[src/rtl/jtag_host_shifter_pkg.sv]
// rtl/jtag_host_shifter_pkg.sv - op codes, FSM states and TMS preambles for the JTAG host
package jtag_pkg;

  localparam logic [1:0] OP_RESET = 2'b00;
  localparam logic [1:0] OP_IDLE  = 2'b01;
  localparam logic [1:0] OP_IR    = 2'b10;
  localparam logic [1:0] OP_DR    = 2'b11;

  localparam logic [2:0] ST_IDLE  = 3'd0;
  localparam logic [2:0] ST_PRE   = 3'd1;
  localparam logic [2:0] ST_SHIFT = 3'd2;
  localparam logic [2:0] ST_POST  = 3'd3;
  localparam logic [2:0] ST_DONE  = 3'd4;

  // Preamble TMS patterns, bit0 driven on the first TCK.
  localparam logic [7:0] PRE_TMS_RESET = 8'b0001_1111;
  localparam logic [7:0] PRE_TMS_IR    = 8'b0000_0011;
  localparam logic [7:0] PRE_TMS_DR    = 8'b0000_0001;

  localparam logic [2:0] PRE_LEN_RESET = 3'd6;
  localparam logic [2:0] PRE_LEN_IR    = 3'd4;
  localparam logic [2:0] PRE_LEN_DR    = 3'd3;

  function automatic logic [7:0] pre_tms(input logic [1:0] op);
    case (op)
      OP_RESET: pre_tms = PRE_TMS_RESET;
      OP_IR:    pre_tms = PRE_TMS_IR;
      OP_DR:    pre_tms = PRE_TMS_DR;
      default:  pre_tms = 8'h00;
    endcase
  endfunction

  // Ticks remaining after the first preamble tick; IDLE takes its count from cmd_len.
  function automatic logic [2:0] pre_last(input logic [1:0] op);
    case (op)
      OP_RESET: pre_last = PRE_LEN_RESET - 3'd1;
      OP_IR:    pre_last = PRE_LEN_IR - 3'd1;
      OP_DR:    pre_last = PRE_LEN_DR - 3'd1;
      default:  pre_last = 3'd0;
    endcase
  endfunction

endpackage

[src/rtl/jtag_host_shifter_tck_gen.sv]
// rtl/jtag_host_shifter_tck_gen.sv - TCK divider with edge strobes
// Strobes flag the clk edge that is about to drive tck high or low.
module jtag_tck_gen #(
  parameter int DIV = 2
) (
  input  logic clk,
  input  logic resetb,
  input  logic en,
  output logic tck,
  output logic fall_stb,
  output logic rise_stb
);

  localparam int CW = (DIV > 1) ? $clog2(DIV) : 1;
  localparam logic [CW-1:0] CMAX = CW'(DIV - 1);

  logic [CW-1:0] cnt;
  logic          last;

  assign last     = (cnt == CMAX);
  assign rise_stb = en & last & ~tck;
  assign fall_stb = en & last & tck;

  always_ff @(posedge clk or negedge resetb) begin
    if (!resetb) begin
      cnt <= '0;
      tck <= 1'b0;
    end else if (!en) begin
      cnt <= '0;
      tck <= 1'b0;
    end else if (last) begin
      cnt <= '0;
      tck <= ~tck;
    end else begin
      cnt <= cnt + CW'(1);
    end
  end

endmodule

[src/rtl/jtag_host_shifter.sv]
// rtl/jtag_host_shifter.sv - JTAG host: RESET/IDLE/IR/DR commands walked from Run-Test/Idle
// tms/tdi for the next tick are loaded on the edge that drives tck low.
module jtag_host_shifter
  import jtag_pkg::*;
#(
  parameter int DATA_W = 32,
  parameter int LEN_W  = 6,
  parameter int DIV    = 2
) (
  input  logic              clk,
  input  logic              resetb,
  input  logic              cmd_valid,
  output logic              cmd_ready,
  input  logic [1:0]        cmd_op,
  input  logic [LEN_W-1:0]  cmd_len,
  input  logic [DATA_W-1:0] cmd_data,
  output logic              rsp_valid,
  output logic [DATA_W-1:0] rsp_data,
  output logic              busy,
  output logic              tck,
  output logic              tms,
  output logic              tdi,
  input  logic              tdo
);

  localparam logic [LEN_W-1:0] MAXL = LEN_W'(DATA_W - 1);

  logic [2:0]        state;
  logic              scan_q;
  logic [LEN_W-1:0]  last_q;
  logic [LEN_W-1:0]  bit_cnt;
  logic [LEN_W-1:0]  pre_left;
  logic [7:0]        pre_sr;
  logic [7:0]        pat;
  logic              post_sec;
  logic [DATA_W-1:0] data_sr;
  logic [DATA_W-1:0] cap;
  logic              en;
  logic              fall_stb;
  logic              rise_stb;
  logic              accept;

  assign cmd_ready = (state == ST_IDLE) | (state == ST_DONE);
  assign busy      = ~cmd_ready;
  assign rsp_valid = (state == ST_DONE) & scan_q;
  assign accept    = cmd_valid & cmd_ready;
  assign en        = (state == ST_PRE) | (state == ST_SHIFT) | (state == ST_POST);
  assign pat       = pre_tms(cmd_op);

  jtag_tck_gen #(.DIV(DIV)) u_tck_gen (
    .clk      (clk),
    .resetb   (resetb),
    .en       (en),
    .tck      (tck),
    .fall_stb (fall_stb),
    .rise_stb (rise_stb)
  );

  always_ff @(posedge clk or negedge resetb) begin
    if (!resetb) begin
      state    <= ST_IDLE;
      scan_q   <= 1'b0;
      last_q   <= '0;
      bit_cnt  <= '0;
      pre_left <= '0;
      pre_sr   <= '0;
      post_sec <= 1'b0;
      data_sr  <= '0;
      cap      <= '0;
      rsp_data <= '0;
      tms      <= 1'b1;
      tdi      <= 1'b0;
    end else if (accept) begin
      state    <= ST_PRE;
      scan_q   <= cmd_op[1];
      last_q   <= (cmd_len > MAXL) ? MAXL : cmd_len;
      bit_cnt  <= '0;
      post_sec <= 1'b0;
      data_sr  <= cmd_data;
      cap      <= '0;
      tms      <= pat[0];
      tdi      <= 1'b0;
      pre_sr   <= {1'b0, pat[7:1]};
      pre_left <= (cmd_op == OP_IDLE) ? cmd_len : LEN_W'(pre_last(cmd_op));
    end else begin
      case (state)
        ST_DONE: state <= ST_IDLE;
        ST_PRE: begin
          if (fall_stb) begin
            if (pre_left != '0) begin
              tms      <= pre_sr[0];
              pre_sr   <= {1'b0, pre_sr[7:1]};
              pre_left <= pre_left - LEN_W'(1);
            end else if (scan_q) begin
              state <= ST_SHIFT;
              tms   <= (last_q == '0);
              tdi   <= data_sr[0];
            end else begin
              state <= ST_DONE;
            end
          end
        end
        ST_SHIFT: begin
          if (rise_stb) begin
            cap <= cap | (DATA_W'(tdo) << bit_cnt);
          end
          if (fall_stb) begin
            if (bit_cnt == last_q) begin
              state <= ST_POST;
              tms   <= 1'b1;
            end else begin
              bit_cnt <= bit_cnt + LEN_W'(1);
              data_sr <= {1'b0, data_sr[DATA_W-1:1]};
              tdi     <= data_sr[1];
              tms     <= ((bit_cnt + LEN_W'(1)) == last_q);
            end
          end
        end
        ST_POST: begin
          // Update-xR tick first, then the Run-Test/Idle tick.
          if (fall_stb) begin
            if (!post_sec) begin
              tms      <= 1'b0;
              post_sec <= 1'b1;
            end else begin
              state    <= ST_DONE;
              tdi      <= 1'b0;
              rsp_data <= cap;
            end
          end
        end
        default: state <= ST_IDLE;
      endcase
    end
  end

endmodule
[config.mk]
export PLATFORM = asap7
export DESIGN_NAME = jtag_host_shifter
export DESIGN_NICKNAME = d
export VERILOG_FILES = /design/src/rtl/jtag_host_shifter_pkg.sv /design/src/rtl/jtag_host_shifter_tck_gen.sv /design/src/rtl/jtag_host_shifter.sv
export SDC_FILE = /design/constraint.sdc
export NUM_CORES = 1
export LEC_CHECK = 0
export ABC_AREA = 1
export BUFFER_PORTS_ARGS = -buffer_cell BUFx3_ASAP7_75t_R
export CAP_MARGIN = 20
export CORE_AREA = 1.5 1.5 18 19.8
export CORNER = BC
export DETAILED_ROUTE_END_ITERATION = 10
export DIE_AREA = 0 0 19.5 21.3
export GPL_TIMING_DRIVEN = 0
export PLACE_DENSITY_LB_ADDON = 0.25
export SETUP_SLACK_MARGIN = 50.0
export SLEW_MARGIN = 20
export SYNTH_ARGS = -nofsm -noshare
export SYNTH_HDL_FRONTEND = slang
export SYNTH_SLANG_ARGS = --single-unit
[constraint.sdc]
# times in ps, capacitances in fF
create_clock -name clk -period 700 [get_ports clk]
set_input_delay 35 -clock clk [delete_from_list [all_inputs] [get_ports clk]]
set_output_delay 35 -clock clk [all_outputs]
set_load 5 [all_outputs]
[asap7_excerpts/config.mk]
# Excerpt of asap7/config.mk
# A value set with ?= is a default, which the design's own settings replace.
export DONT_USE_CELLS          = *x1p*_ASAP7* *xp*_ASAP7*
export DONT_USE_CELLS          += SDF* ICG*
export MIN_ROUTING_LAYER       ?= M2
export MIN_CLK_ROUTING_LAYER   ?= M4
export MAX_ROUTING_LAYER       ?= M7
[asap7_excerpts/tech.lef]
# Excerpt of asap7/lef/asap7_tech_1x_201209.lef
LAYER M1
  TYPE ROUTING ;
  DIRECTION VERTICAL ;
  PITCH 0.036 ;
  WIDTH 0.018 ;
END M1
LAYER M2
  TYPE ROUTING ;
  DIRECTION HORIZONTAL ;
  WIDTH 0.018 ;
  PITCH 0.045 0.036 ;
END M2
LAYER M3
  TYPE ROUTING ;
  DIRECTION VERTICAL ;
  PITCH 0.036 ;
  WIDTH 0.018 ;
END M3
LAYER M4
  TYPE ROUTING ;
  DIRECTION HORIZONTAL ;
  PITCH 0.048 ;
  WIDTH 0.024 ;
END M4
LAYER M5
  TYPE ROUTING ;
  DIRECTION VERTICAL ;
  PITCH 0.048 ;
  WIDTH 0.024 ;
END M5
LAYER M6
  TYPE ROUTING ;
  DIRECTION HORIZONTAL ;
  PITCH 0.064 ;
  WIDTH 0.032 ;
END M6
LAYER M7
  TYPE ROUTING ;
  DIRECTION VERTICAL ;
  PITCH 0.064 ;
  WIDTH 0.032 ;
  TYPE ROUTING ;
  DIRECTION VERTICAL ;
END M7
# Excerpt of asap7/lef/asap7sc7p5t_28_R_1x_220121a.lef
SITE asap7sc7p5t
  CLASS CORE ;
  SIZE 0.054 BY 0.270 ;
END asap7sc7p5t
[asap7_excerpts/setRC.tcl]
# Excerpt of asap7/setRC.tcl
# kohm/um and fF/um, for estimates until the routed wires are extracted.
set_layer_rc -layer M2 -resistance 4.62311E-02 -capacitance 1.84542E-01
set_layer_rc -layer M3 -resistance 3.63251E-02 -capacitance 1.53955E-01
set_layer_rc -layer M4 -resistance 2.03083E-02 -capacitance 1.89434E-01
set_layer_rc -layer M5 -resistance 1.93005E-02 -capacitance 1.71593E-01
set_layer_rc -layer M6 -resistance 1.18619E-02 -capacitance 1.76146E-01
set_layer_rc -layer M7 -resistance 1.25311E-02 -capacitance 1.47030E-01
set_wire_rc -signal -resistance 3.23151E-02 -capacitance 1.73323E-01
set_wire_rc -clock -resistance 5.13971E-02 -capacitance 1.44549E-01
[asap7_excerpts/cells.lib]
/* Excerpt of the cell library that the flow read, with its values unchanged. It holds, for a
   selection of cell families, the type with the most instances after synthesis of the first run. It
   also covers part of the worst setup path after layout of the first run. Delay tables are given
   for some arcs of that path, cut to the rows and columns near its slews and loads. Of an arc's
   conditions, only those that set its delay on the path are kept. The other tables are samples, cut
   to their first index points. All files have the units and conditions of the first. Other cells,
   attributes and tables are omitted. */
/* asap7/lib/NLDM/asap7sc7p5t_AO_RVT_FF_nldm_211120.lib.gz */
library (asap7sc7p5t_AO_RVT_FF_nldm_211120) {
  delay_model : table_lookup;
  capacitive_load_unit (1,ff);
  leakage_power_unit : "1pW";
  time_unit : "1ps";
  voltage_unit : "1V";
  input_threshold_pct_fall : 50;
  input_threshold_pct_rise : 50;
  nom_temperature : 0;
  nom_voltage : 0.77;
  output_threshold_pct_fall : 50;
  output_threshold_pct_rise : 50;
  slew_lower_threshold_pct_fall : 10;
  slew_lower_threshold_pct_rise : 10;
  slew_upper_threshold_pct_fall : 90;
  slew_upper_threshold_pct_rise : 90;
  operating_conditions (PVT_0P77V_0C) {
    process : 1;
    temperature : 0;
    voltage : 0.77;
  }
  lu_table_template (delay_template_7x7_x1) {
    variable_1 : input_net_transition;
    variable_2 : total_output_net_capacitance;
  }
  cell (AOI21x1_ASAP7_75t_R) {
    area : 0.11664;
    pin (Y) {
      direction : output;
      function : "(!A1 * !B) + (!A2 * !B)";
      timing () {
        related_pin : "B";
        timing_sense : negative_unate;
        timing_type : combinational;
        when : "(A1 * !A2)";
        cell_rise (delay_template_7x7_x1) {
          index_1 ("40, 80");
          index_2 ("0.36, 0.72");
          values ( \
            "12.9424, 14.6526", \
            "16.785, 19.029" \
          );
        }
      }
    }
    pin (A1) {
      direction : input;
      capacitance : 1.23979;
    }
    pin (A2) {
      direction : input;
      capacitance : 1.08977;
    }
    pin (B) {
      direction : input;
      capacitance : 1.24162;
    }
  }
}
/* asap7/lib/NLDM/asap7sc7p5t_INVBUF_RVT_FF_nldm_220122.lib.gz */
library (asap7sc7p5t_INVBUF_RVT_FF_nldm_211120) {
  lu_table_template (delay_template_7x7_x1) {
    variable_1 : input_net_transition;
    variable_2 : total_output_net_capacitance;
  }
  cell (BUFx2_ASAP7_75t_R) {
    area : 0.0729;
    pin (Y) {
      direction : output;
      function : "A";
      timing () {
        related_pin : "A";
        timing_sense : positive_unate;
        timing_type : combinational;
        cell_fall (delay_template_7x7_x1) {
          index_1 ("5, 10, 20, 40");
          index_2 ("2.88, 5.76, 11.52, 23.04, 46.08");
          values ( \
            "15.6055, 19.421, 26.363, 39.8217, 66.6058", \
            "17.2451, 21.0313, 27.9712, 41.4448, 68.2199", \
            "20.3794, 24.1683, 31.066, 44.5322, 71.325", \
            "25.2633, 29.1814, 36.1697, 49.6531, 76.4239" \
          );
        }
      }
    }
    pin (A) {
      direction : input;
      capacitance : 0.577042;
    }
  }
  cell (INVx1_ASAP7_75t_R) {
    area : 0.04374;
    leakage_power () {
      value : 32.6162;
    }
    pin (Y) {
      direction : output;
      function : "!A";
    }
    pin (A) {
      direction : input;
      capacitance : 0.683716;
    }
  }
}
/* asap7/lib/NLDM/asap7sc7p5t_SIMPLE_RVT_FF_nldm_211120.lib.gz */
library (asap7sc7p5t_SIMPLE_RVT_FF_nldm_250407) {
  lu_table_template (delay_template_7x7) {
    variable_1 : input_net_transition;
    variable_2 : total_output_net_capacitance;
  }
  cell (AND3x1_ASAP7_75t_R) {
    area : 0.08748;
    pin (Y) {
      direction : output;
      function : "(A * B * C)";
      timing () {
        related_pin : "B";
        timing_sense : positive_unate;
        timing_type : combinational;
        cell_fall (delay_template_7x7) {
          index_1 ("40, 80, 160");
          index_2 ("0.72, 1.44");
          values ( \
            "18.8253, 20.8739", \
            "23.7961, 25.9827", \
            "30.5051, 32.9509" \
          );
        }
      }
    }
    pin (A) {
      direction : input;
      capacitance : 0.653322;
    }
    pin (B) {
      direction : input;
      capacitance : 0.612447;
    }
    pin (C) {
      direction : input;
      capacitance : 0.645417;
    }
  }
  cell (NAND2x1_ASAP7_75t_R) {
    area : 0.08748;
    cell_leakage_power : 73.0228;
    leakage_power () {
      value : 73.0228;
    }
    pin (Y) {
      direction : output;
      function : "(!A) + (!B)";
    }
    pin (A) {
      direction : input;
      capacitance : 1.07898;
    }
    pin (B) {
      direction : input;
      capacitance : 1.08055;
    }
  }
}
/* asap7/lib/NLDM/asap7sc7p5t_SEQ_RVT_FF_nldm_220123.lib */
library (asap7sc7p5t_SEQ_RVT_FF_nldm_220123) {
  lu_table_template (delay_template_7x7) {
    variable_1 : input_net_transition;
    variable_2 : total_output_net_capacitance;
  }
  power_lut_template (passive_power_template_7x1) {
    variable_1 : input_transition_time;
  }
  cell (DFFASRHQNx1_ASAP7_75t_R) {
    area : 0.37908;
    leakage_power () {
      value : 190.671;
    }
    pin (QN) {
      direction : output;
      function : "IQN";
      timing () {
        related_pin : "CLK";
        timing_sense : non_unate;
        timing_type : rising_edge;
        cell_fall (delay_template_7x7) {
          index_1 ("10, 20");
          index_2 ("5.76, 11.52");
          values ( \
            "57.9249, 73.4601", \
            "60.73, 76.2625" \
          );
        }
      }
    }
    pin (CLK) {
      direction : input;
      capacitance : 0.503152;
      internal_power () {
        when : "(!D * !RESETN * !SETN * !QN)";
        rise_power (passive_power_template_7x1) {
          index_1 ("5, 10");
          values ( \
            "0.3345, 0.32966" \
          );
        }
      }
    }
    pin (D) {
      direction : input;
      capacitance : 0.623429;
    }
    pin (RESETN) {
      direction : input;
      capacitance : 0.802909;
    }
    pin (SETN) {
      direction : input;
      capacitance : 1.16446;
    }
    ff (IQN,IQNN) {
      clear : "!SETN";
      clocked_on : "CLK";
      next_state : "!D";
      preset : "!RESETN";
    }
  }
}
======== The excerpt's cells in the synthesized netlist of the first run ========
cells by type
  cell                           number  total area (um^2)
  DFFASRHQNx1                    126     47.764
  INVx1                          98      4.287
  NAND2x1                        90      7.873
  AOI21x1                        40      4.666
  BUFx2                          23      1.677
  AND3x1                         13      1.137
  types not in the excerpt (28)  303     34.905
  all cells                      693     102.308

======== Worst setup path after layout of the first run, arc by arc ========
With extracted wires. A load is pins plus wire; the timer also models wire resistance, so a delay can differ from the table's value at that load.
launch
  path kind ............................... register -> register
  clock arrival at the launching flip-flop .. 61.5 ps
arcs
  cell         arc        edges         input wire delay (ps)  input transition (ps)  fanout  load (fF)  arc delay (ps)
  DFFASRHQNx1  CLK -> QN  rise -> fall  0.0                    11.7                   5       6.87       61.1
  AND3x1       B -> Y     fall -> fall  0.3                    47.6                   1       1.16       21.0
  BUFx2        A -> Y     fall -> fall  0.2                    9.2                    8       9.73       23.5
  BUFx2        A -> Y     fall -> fall  2.9                    31.3                   10      11.99      33.4
  BUFx2        A -> Y     fall -> fall  1.4                    35.6                   10      12.30      34.7
  BUFx2        A -> Y     fall -> fall  2.8                    37.3                   10      13.74      36.7
  AOI21x1      B -> Y     fall -> rise  3.1                    41.3                   1       0.68       14.6
at the end point
  arrival ................................. 297.1 ps
  required time ........................... 746.2 ps
  slack ................................... 449.1 ps

==> summary.md, run 1 <==
| Metric | Value |
|---|---|
| Status | `complete, no violations` |
| Total iterations of the first detailed-routing run | `4` |
| CP required | `746 ps` |
| P_leak | `79.8 nW` |
| Rows | `67` |
| Worst vdd ir | `1.50 mV` |
| # H-tree levels | `4` |
| Worst setup endpoint | `cap[31]` |
| Worst setup path class | `flip-flop to flip-flop` |
| Clock Tree Buf Depth | `2` |
| Final setup TNS | `0 ps` |
| CTS clk-pin slew, worst paths | `12 ps` |
| DR WL M4 | `108 um` |
| PortBufs | `81` |
| Unique masters post-synth | `34` |
| WP data arrival | `297 ps` |
| CP endpoint kind | `flip-flop` |
| MaxCap Viol Count | `0` |
| Commonest non-fill, non-tap cells in the layout | `126 x DFFASRHQNx1, 126 x TIEHIx1, 98 x INVx1` |
| Vias per std cell | `5.85` |
| Gate count after technology mapping | `693` |
| Seq cells post-synth | `126` |
| Routability cong. | `0.558` |
| FFs w/ async S/R, synth | `1.00` |
| GRT overflow | `0` |
| Crit path largest cell delay | `61 ps` |
| Most used cell, CP | `BUFx2` |
| Root Buffer | `BUFx4` |
| Ys flop type | `DFFASRHQNx1` |
| Area of the core | `298 um2` |
| Final period util | `0.358` |
| M2 WL | `803 um` |
| Highest-delay cell along the critical path | `DFFASRHQNx1` |
| Sequential area share after synthesis | `0.467` |
| Hold crit path type | `primary input to flip-flop` |
| P per Cell Area | `4010 nW/um2` |
| TritonCTS Sinks | `126` |
| Tmin final | `251 ps` |
| Mapped cell area | `102 um2` |
| R2R Path End | `cap[31]` |
| Vias | `6516` |
| DRC Markers | `0` |
| GRT Overall Usage | `0.0580` |
| DR WL/cell | `1.75 um` |
| Slew Limit Headroom | `0.627` |
| Cts hold-fix bufs | `42` |
| Fillcell total | `1539` |
| Routed Antenna Nets | `0` |
| Fin. max-slew vios | `0` |
| WL M3 | `997 um` |
| Max Clock Freq | `3.99 GHz` |
| Setup Fix Bufs, Post-CTS | `0` |
| Die ar. | `415 um2` |
| Initial Utilization | `0.343` |
| Die Ht | `21.3 um` |
| Slew @ Worst Pin | `119 ps` |
| Crit path launch | `state[1]` |
| Area growth syn-to-layout | `25.1%` |
| CTS Buf Count | `17` |
| Reg2Reg Depth | `6` |
| Post-Route WL | `1.95 mm` |
| Die W | `19.5 um` |
| DRT iter0 DRCs | `154` |
| CTS tree | `built` |
| Vias in the first global route | `6278` |
| Syn_area_per_cell | `0.148 um2` |
| Worst-Skew Late Latency | `63 ps` |
| R2r setup slk | `449 ps` |
| First-pass GRT wire length | `3.14 mm` |
| Layout cell share with drive strength beyond 1 | `0.344` |
| Final #Nets | `1010` |
| Hold_ws | `4.98 ps` |
| Endpoints failing setup | `0` |
| # IOs | `82` |
| Worst path cell trace | `AND3x1, BUFx2, BUFx2, BUFx2, BUFx2, AOI21x1` |
| FF-to-FF Start | `state[1]` |
| Startpoint Class | `flip-flop` |
| Largest net degree at the start of global routing | `127` |
| RSZ-0062 raised after global routing | `no` |
| Post-CTS Resized | `0` |
| Yosys warns | `1` |
| Crit-path max FO | `10` |
| Final hold viol count | `0` |
| HPWL after detailed placement | `1.44 mm` |
| Worst Clk Skew | `4.34 ps` |
| Antenna cells | `0` |
## where the power goes
part,switching (mW),internal (mW)
clock,0.131,0.164
sequential,0,0.189
combinational,0.0169,0.0120
## cell usage after synthesis (2+ instances only)
cell | count | area (um2)
NAND3x1 | 2 | 0.321
OA21x2 | 43 | 4.39
AND2x2 | 6 | 0.525
OAI21x1 | 22 | 2.57
INVx1 | 98 | 4.29
INVx3 | 2 | 0.146
NOR2x2 | 2 | 0.292
NOR2x1 | 53 | 4.64
XOR2x2 | 6 | 0.962
XNOR2x1 | 2 | 0.350
AND5x1 | 10 | 1.17
XNOR2x2 | 5 | 0.802
NAND2x1 | 90 | 7.87
BUFx12f | 3 | 0.787
NAND2x2 | 69 | 10.1
BUFx3 | 6 | 0.525
AND4x1 | 6 | 0.612
DFFASRHQNx1 | 126 | 47.8
AO21x1 | 46 | 4.02
OR2x2 | 4 | 0.350
AND3x1 | 13 | 1.14
BUFx6f | 3 | 0.437
BUFx2 | 23 | 1.68
AOI21x1 | 40 | 4.67
OAI22x1 | 3 | 0.437
AO22x1 | 2 | 0.262
## layer usage
metal / vias up / part of all wire / track usage
M1: 2596 / - / -
M2: 3644 / 0.41 / 0.132
M3: 227 / 0.51 / 0.118
M4: 49 / 0.055 / 0.0171
M5: 0 / 0.022 / 0.0155
M6: 0 / 0 / 0
M7: - / 0 / 0
## worst min path at each step
stage	from	endpoint	slack, ps	depth (start not counted)
CTS	cmd_len[5]	pre_left[5]	2	4
floorplan	resetb	tms	9	0
global route	cmd_len[5]	pre_left[5]	2	4
detailed placement	data_sr[31]	data_sr[31]	37	1
finish	cmd_len[5]	pre_left[5]	5	4
global placement	data_sr[31]	data_sr[31]	38	1
## worst max-delay path, delay by kind of cell (launching register included)
| family | cells | cell delay, ps |
|---|---|---|
| flops | 1 | 61 |
| compound gates | 1 | 15 |
| simple gates | 1 | 21 |
| buf+inv | 4 | 128 |
## area by class of cell
cell class / instances / area (um2) / share of cell area
Tap cell: 134 / 3.91 / 0.0305
Clock inverter: 13 / 1.46 / 0.0114
Buffer: 35 / 3.43 / 0.0268
Multi-Input combinational cell: 429 / 46.5 / 0.363
Inverter: 102 / 4.59 / 0.0359
Timing Repair Buffer: 129 / 11.1 / 0.0867
Clock buffer: 19 / 3.78 / 0.0295
Tie cell: 126 / 5.51 / 0.0431
Sequential cell: 126 / 47.8 / 0.373
## per-stage QoR
stage | cells | cell area, um2 | power (mW) | setup slack (ps) | util
2_1_floorplan | 818 | 108 | 0.201 | 469 | -
3_3_place_gp | 1033 | 119 | 0.216 | 451 | 0.399
3_5_place_dp | 1033 | 119 | 0.216 | 451 | 0.399
4_1_cts | 1107 | 127 | 0.517 | 448 | 0.427
5_1_grt | 1113 | 128 | 0.530 | 437 | 0.430
6_report | 1113 | 128 | 0.513 | 449 | 0.430
## registers in the layout, indices dropped and copies added, names as in the netlist
register       count
tms                1
cap               32
last_q             5
u_tck_gen.tck      1
scan_q             1
tdi                1
bit_cnt            6
data_sr           32
u_tck_gen.cnt      1
state              3
post_sec           1
rsp_data          32
pre_left           6
pre_sr             4
## kinds of logic after synthesis
family | synth area share
simple gates | 0.269
compound gates | 0.164
buf+inv | 0.0784
flops | 0.467
xor+xnor | 0.0207
other cells | 0.000428
Power figures use the tool's default switching activity.
==> run 2: changes to the inputs <==
==> constraint.sdc (replaced) <==
# times in ps, capacitances in fF
create_clock -name clk -period 218 [get_ports clk]
set_input_delay 10.9 -clock clk [delete_from_list [all_inputs] [get_ports clk]]
set_output_delay 10.9 -clock clk [all_outputs]
set_load 5 [all_outputs]
==> summary.md, run 2 (synthesis results as in run 1) <==
| Metric | Value |
|---|---|
| Status | `finished, violations left` |
| Failing checks | `hold timing` |
| Vias in the first global route | `7296 (+16%)` |
| Post-Route WL | `2.30 mm (+18%)` |
| Commonest non-fill, non-tap cells in the layout | `134 x BUFx2, 130 x BUFx3, 126 x DFFASRHQNx1, 126 x TIEHIx1, 107 x NAND2x2` |
| GRT overflow | `0 (unchanged)` |
| Clock Tree Buf Depth | `2 (unchanged)` |
| FF-to-FF Start | `state[1]` |
| # IOs | `82 (unchanged)` |
| DRC Markers | `0 (unchanged)` |
| Routability cong. | `0.560 (+0.32%)` |
| Highest-delay cell along the critical path | `DFFASRHQNx1` |
| Vias | `7438 (+14%)` |
| Worst setup path class | `flip-flop to flip-flop` |
| Slew Limit Headroom | `0.740 (+0.113)` |
| Buffers plus inverters on the worst setup path | `6 (+2)` |
| Area growth syn-to-layout | `50.1%` |
| Crit-path max FO | `6 (-4)` |
| Die ar. | `415 um2 (unchanged)` |
| Max Clock Freq | `4.69 GHz (+18%)` |
| RSZ-0062 raised after global routing | `yes` |
| Root Buffer | `BUFx4` |
| Die Ht | `21.3 um (unchanged)` |
| Crit path max-delay family | `buffers and inverters` |
| CP endpoint kind | `flip-flop` |
| Fin. max-slew vios | `0 (unchanged)` |
| Final hold viol count | `1 (+1)` |
| Worst vdd ir | `5.18 mV (+250%)` |
| CTS clk-pin slew, worst paths | `13 ps (about the same)` |
| Total iterations of the first detailed-routing run | `4 (unchanged)` |
| WP data arrival | `261 ps (-36 ps)` |
| DRT iter0 DRCs | `134 (-13%)` |
| Final WS setup | `4.99 ps (-444 ps)` |
| Worst-Skew Late Latency | `63 ps (about the same)` |
| Worst Clk Skew | `3.81 ps (-0.529 ps)` |
| Placed Cells | `1033 (unchanged)` |
| Rows | `67 (unchanged)` |
| Final #Nets | `1189 (+18%)` |
| TritonCTS Sinks | `126 (unchanged)` |
| CTS Buf Count | `17 (unchanged)` |
| Routed Antenna Nets | `0 (unchanged)` |
| HPWL after detailed placement | `1.43 mm (-0.33%)` |
| Post-route insts no fill | `1292 (+16%)` |
| Largest net degree at the start of global routing | `127 (unchanged)` |
| Initial Utilization | `0.343 (unchanged)` |
| PortBufs | `81 (unchanged)` |
| Commonest non-fill, non-tap cell in the layout | `BUFx2` |
| Most used cell, CP | `BUFx6f` |
| R2r setup slk | `5 ps (-444 ps)` |
| MaxCap Viol Count | `0 (unchanged)` |
| Pre-CTS setup slack | `-24.9 ps (-476 ps)` |
| Layout cell share with drive strength beyond 1 | `0.516 (+0.171)` |
| GRT Overall Usage | `0.0683 (+0.0103)` |
| P_leak | `115 nW (+44%)` |
| Tmin final | `213 ps (-37.9 ps)` |
| Endpoints failing setup | `0 (unchanged)` |
| Startpoint Class | `flip-flop` |
| Slew @ Worst Pin | `83.1 ps (-36.2 ps)` |
| Vias per std cell | `5.76 (-1.7%)` |
| First-pass GRT wire length | `3.70 mm (+18%)` |
| CP required | `266 ps (-480 ps)` |
| # H-tree levels | `4 (unchanged)` |
| R2R Path End | `data_sr[14]` |
| Reg2Reg Depth | `11 (+5)` |
| Worst path cell trace | `BUFx3, INVx3, AND3x1, BUFx6f, INVx4, NOR2x2, NAND2x2, BUFx6f, BUFx6f, OA21x2, NAND2x2` |
| Top Registers | `cap: 32 flops, data_sr: 32 flops, rsp_data: 32 flops` |
| DR WL/cell | `1.78 um (+1.7%)` |
| Final period util | `0.977 (+0.619)` |
| P per Cell Area | `10800 nW/um2 (+170%)` |
| Area of the core | `298 um2 (unchanged)` |
| Antenna cells | `0 (unchanged)` |
| CTS tree | `built` |
| Hold crit path type | `primary input to asynchronous set/reset pin` |
| Die W | `19.5 um (unchanged)` |
| Crit path largest cell delay | `43 ps (-18 ps)` |
| Hold_ws | `-0.320 ps (-5.31 ps)` |
[run 2: routing by layer]
| layer | wire, um | GRT usage | part of all wire |
|---|---|---|---|
| M2 | 895 | 0.149 | 0.39 |
| M3 | 1220 | 0.146 | 0.53 |
| M4 | 126 | 0.0185 | 0.055 |
| M5 | 64 | 0.0183 | 0.028 |
| M6 | 0 | 0 | 0 |
| M7 | 0 | 0 | 0 |
[run 2: worst max-delay path by stage]
| stage | startpoint | end | cells past startpoint |
|---|---|---|---|
| after floorplan | pre_left[0] | pre_sr[2] | 10 |
| after global placement | pre_left[0] | pre_sr[2] | 10 |
| after detailed placement | pre_left[0] | pre_sr[2] | 10 |
| after CTS | bit_cnt[0] | data_sr[18] | 11 |
| after global routing | state[1] | data_sr[14] | 11 |
| final | state[1] | data_sr[14] | 11 |
[run 2: area by class of cell]
cell class                 count  area [um2]
tie                          126        5.51
multi-input combinational    430        50.8
clock inverter                14        1.52
inverter                     102        4.81
clock buffer                  18        3.60
timing repair buffer         307        29.0
buffer                        35        6.58
tap                          134        3.91
fill                        1495         144
sequential                   126        47.8
[run 2: what timing repair did]
action	4_1_cts	5_1_grt
hold buffers	124	3
setup buffers	61	17
hold endpoints to repair	66	43
setup endpoints to repair	127	127
resized for setup	133	53
cloned	19	1
pin swaps	67	28
[run 2: through the flow]
step           setup TNS [ps]  hold slack (ps)  instance area (um2)   util  power, mW
4_1_cts                     0             1.75                  148  0.497       1.67
2_1_floorplan            -153            -14.9                  110      -      0.646
5_1_grt                 -9.11             1.45                  154  0.515       1.72
3_3_place_gp             -749             24.5                  121  0.406      0.694
6_report                    0           -0.320                  154  0.515       1.67
3_5_place_dp             -767             24.5                  121  0.406      0.694
[run 2: worst reg2reg max path, stage by stage (launching register included)]
cell and delay, ps:
DFFASRHQNx1 43, BUFx3 18, INVx3 6, AND3x1 19, BUFx6f 16, INVx4 8, NOR2x2 9, NAND2x2 11
BUFx6f 18, BUFx6f 24, OA21x2 19, NAND2x2 8
[run 2: power by group]
| part | switching [mW] | internal (mW) | total [mW] | leakage (nW) |
|---|---|---|---|---|
| Sequential | 0 | 0.608 | 0.608 | 14.5 |
| Clock | 0.425 | 0.507 | 0.931 | 4.44 |
| Combinational | 0.0632 | 0.0626 | 0.126 | 96.1 |
| Total | 0.488 | 1.18 | 1.67 | 115 |
==> run 3: changes to the inputs <==
--- a/config.mk
+++ b/config.mk
@@ -8,10 +8,10 @@
 export ABC_AREA = 1
 export BUFFER_PORTS_ARGS = -buffer_cell BUFx3_ASAP7_75t_R
 export CAP_MARGIN = 20
-export CORE_AREA = 1.5 1.5 18 19.8
+export CORE_AREA = 1 1 17.5 19.3
 export CORNER = BC
 export DETAILED_ROUTE_END_ITERATION = 10
-export DIE_AREA = 0 0 19.5 21.3
+export DIE_AREA = 0 0 18.5 20.3
 export GPL_TIMING_DRIVEN = 0
 export PLACE_DENSITY_LB_ADDON = 0.25
 export SETUP_SLACK_MARGIN = 50.0
==> summary.md, run 3 (synthesis results as in run 1) <==
| Metric | Value |
|---|---|
| Status | `complete, no violations` |
| Worst path cell trace | `BUFx6f, INVx4, AND3x1, BUFx6f, INVx4, NOR2x2, NAND2x2, BUFx6f, BUFx12f, OA21x2, NAND2x2` |
| CP endpoint kind | `flip-flop` |
| Worst Clk Skew | `4.37 ps (+0.556 ps)` |
| Pre-CTS setup slack | `-22.8 ps (+2.03 ps)` |
| Max Clock Freq | `4.70 GHz (about the same)` |
| Largest net degree at the start of global routing | `127 (unchanged)` |
| Final setup TNS | `0 ps (unchanged)` |
| Die W | `18.5 um (-5.1%)` |
| WP data arrival | `259 ps (about the same)` |
| Rows | `67 (unchanged)` |
| Final hold viol count | `0 (-1)` |
| Clock Tree Buf Depth | `2 (unchanged)` |
| Net switching fraction of the power | `0.269 (-0.0237)` |
| Startpoint Class | `flip-flop` |
| Worst vdd ir | `5.43 mV (+4.7%)` |
| Commonest non-fill, non-tap cell in the layout | `BUFx2` |
| Endpoints failing setup | `0 (unchanged)` |
| GRT overflow | `0 (unchanged)` |
| Crit path largest cell delay | `42 ps (about the same)` |
| DRC Markers | `0 (unchanged)` |
| CTS clk-pin slew, worst paths | `13 ps (about the same)` |
| P_sw | `0.462 mW (-5.2%)` |
| Worst-Skew Late Latency | `64 ps (about the same)` |
| Clock power frac | `0.572 (+0.013)` |
| HPWL after detailed placement | `1.36 mm (-5.0%)` |
| Tmin final | `213 ps (-0.183 ps)` |
| Combinational share of power | `0.073 (-0.003)` |
| Initial Utilization | `0.343 (unchanged)` |
| Worst setup path class | `flip-flop to flip-flop` |
| Crit path max-delay family | `buffers and inverters` |
| CTS tree | `built` |
| # IOs | `82 (unchanged)` |
| Vias in the first global route | `7222 (-1.0%)` |
| MaxCap Viol Count | `0 (unchanged)` |
| GRT Overall Usage | `0.0722 (+0.00389)` |
| DR WL/cell | `1.69 um (-5.4%)` |
| CTS Buf Count | `17 (unchanged)` |
| Routed Antenna Nets | `0 (unchanged)` |
| Layout cell share with drive strength beyond 1 | `0.526 (+0.0108)` |
| Final period util | `0.976 (about the same)` |
| P_leak | `118 nW (+2.7%)` |
| Top Registers | `cap: 32 flops, data_sr: 32 flops, rsp_data: 32 flops` |
| Die ar. | `376 um2 (-9.6%)` |
| Crit-path max FO | `7 (+1)` |
| Final WS setup | `5.18 ps (+0.183 ps)` |
| Final #Nets | `1190 (+0.084%)` |
| P per Cell Area | `11100 nW/um2 (+2.0%)` |
| CP required | `265 ps (about the same)` |
| Commonest non-fill, non-tap cells in the layout | `133 x BUFx2, 129 x BUFx3, 126 x DFFASRHQNx1, 126 x TIEHIx1, 112 x NAND2x2` |
| RSZ-0062 raised after global routing | `yes` |
| Most used cell, CP | `BUFx6f` |
| TritonCTS Sinks | `126 (unchanged)` |
| Buffers plus inverters on the worst setup path | `6 (unchanged)` |
| Area growth syn-to-layout | `51.8%` |
| Die Ht | `20.3 um (-4.7%)` |
| Hold crit path type | `primary input to flip-flop` |
| Antenna cells | `0 (unchanged)` |
| PortBufs | `81 (unchanged)` |
| Vias per std cell | `5.73 (-0.40%)` |
| # H-tree levels | `4 (unchanged)` |
| DRT iter0 DRCs | `99 (-26%)` |
| Area of the core | `298 um2 (unchanged)` |
| Vias | `7414 (-0.32%)` |
| Total iterations of the first detailed-routing run | `4 (unchanged)` |
| First-pass GRT wire length | `3.50 mm (-5.4%)` |
| Routability cong. | `0.563 (+0.63%)` |
| Slew Limit Headroom | `0.621 (-0.120)` |
| Post-Route WL | `2.18 mm (-5.3%)` |
| Root Buffer | `BUFx4` |
| Highest-delay cell along the critical path | `DFFASRHQNx1` |
| Slew @ Worst Pin | `121 ps (+38.2 ps)` |
| Tot Pwr | `1.72 mW (+3.1%)` |
| Sequential share of power | `0.354 (-0.011)` |
| Internal power | `1.25 mW (+6.6%)` |
| Fin. max-slew vios | `0 (unchanged)` |
run 3: cell types whose count changed in the layout (fill, tap and decap cells not counted), moves of 3 or more:
cell / before / now
NAND2x1: 53 / 47
NOR2x2: 33 / 37
BUFx6f: 46 / 50
INVx5: 8 / 5
BUFx8: 0 / 3
NAND2x2: 107 / 112
AND3x4: 0 / 4
NOR2x1: 22 / 18
run 3: final timing paths:
| path | from | endpoint | slack (ps) | cells past startpoint |
|---|---|---|---|---|
| worst max-delay path | state[1] | data_sr[8] | 5 | 11 |
| worst min-delay path | cmd_len[5] | pre_left[5] | 5 | 6 |
| worst max register to register | state[1] | data_sr[8] | 5 | 11 |
| worst min register to register | pre_sr[2] | pre_sr[2] | 38 | 1 |
| max in group asynchronous | resetb | cap[16] | 147 | 7 |
| min in group asynchronous | resetb | pre_sr[2] | 5 | 6 |
run 3: timing repair:
item                                    CTS  global route
cloned                                   14             3
setup buffers                            62            19
hold buffers                            124             4
pin swaps                                50            19
resized for setup                       144            59
endpoints found under the hold margin    63            32
endpoints found under the setup margin  127           127
run 3: layout make-up:
class | instances | area (um2)
fill | 1485 | 143
tie | 126 | 5.51
clock inverter | 10 | 0.889
timing repair buffer | 309 | 29.5
buffer | 35 | 6.71
sequential | 126 | 47.8
tap | 134 | 3.91
clock buffer | 22 | 4.36
multi-input combinational | 429 | 51.8
inverter | 102 | 4.86
run 3: power groups by stage:
stage / Sequential [mW] / Clock (mW) / Combinational [mW]
2_1_floorplan: 0.623 / 0 / 0.0233
3_3_place_gp: 0.625 / 0 / 0.0692
3_5_place_dp: 0.625 / 0 / 0.0691
4_1_cts: 0.611 / 0.994 / 0.117
5_1_grt: 0.608 / 1.03 / 0.133
6_report: 0.609 / 0.983 / 0.126
run 3: through the flow:
stage	cells	hold slack (ps)	util	area [um2]
final	1293	4.62	0.521	155
after global routing	1293	3.41	0.521	155
after CTS	1265	2.27	0.500	149
after detailed placement	1033	24.3	0.406	121
after global placement	1033	24.5	0.406	121
after floorplan	818	-14.9	-	110
run 3: layer usage:
layer / track usage / up-vias / wire length, um
M1: - / 2956 / -
M2: 0.160 / 4187 / 855
M3: 0.153 / 213 / 1170
M4: 0.0197 / 58 / 106
M5: 0.0168 / 0 / 47
M6: 0 / 0 / 0
M7: 0 / - / 0
run 3: worst reg2reg max path, delay by kind of cell, from the launching register on:
kind                   cells  stage delay [ps]
flip-flops                 1               42
buffers and inverters      6               89
AO/OA/AOI/OAI              1               19
AND/OR/NAND/NOR            4               46
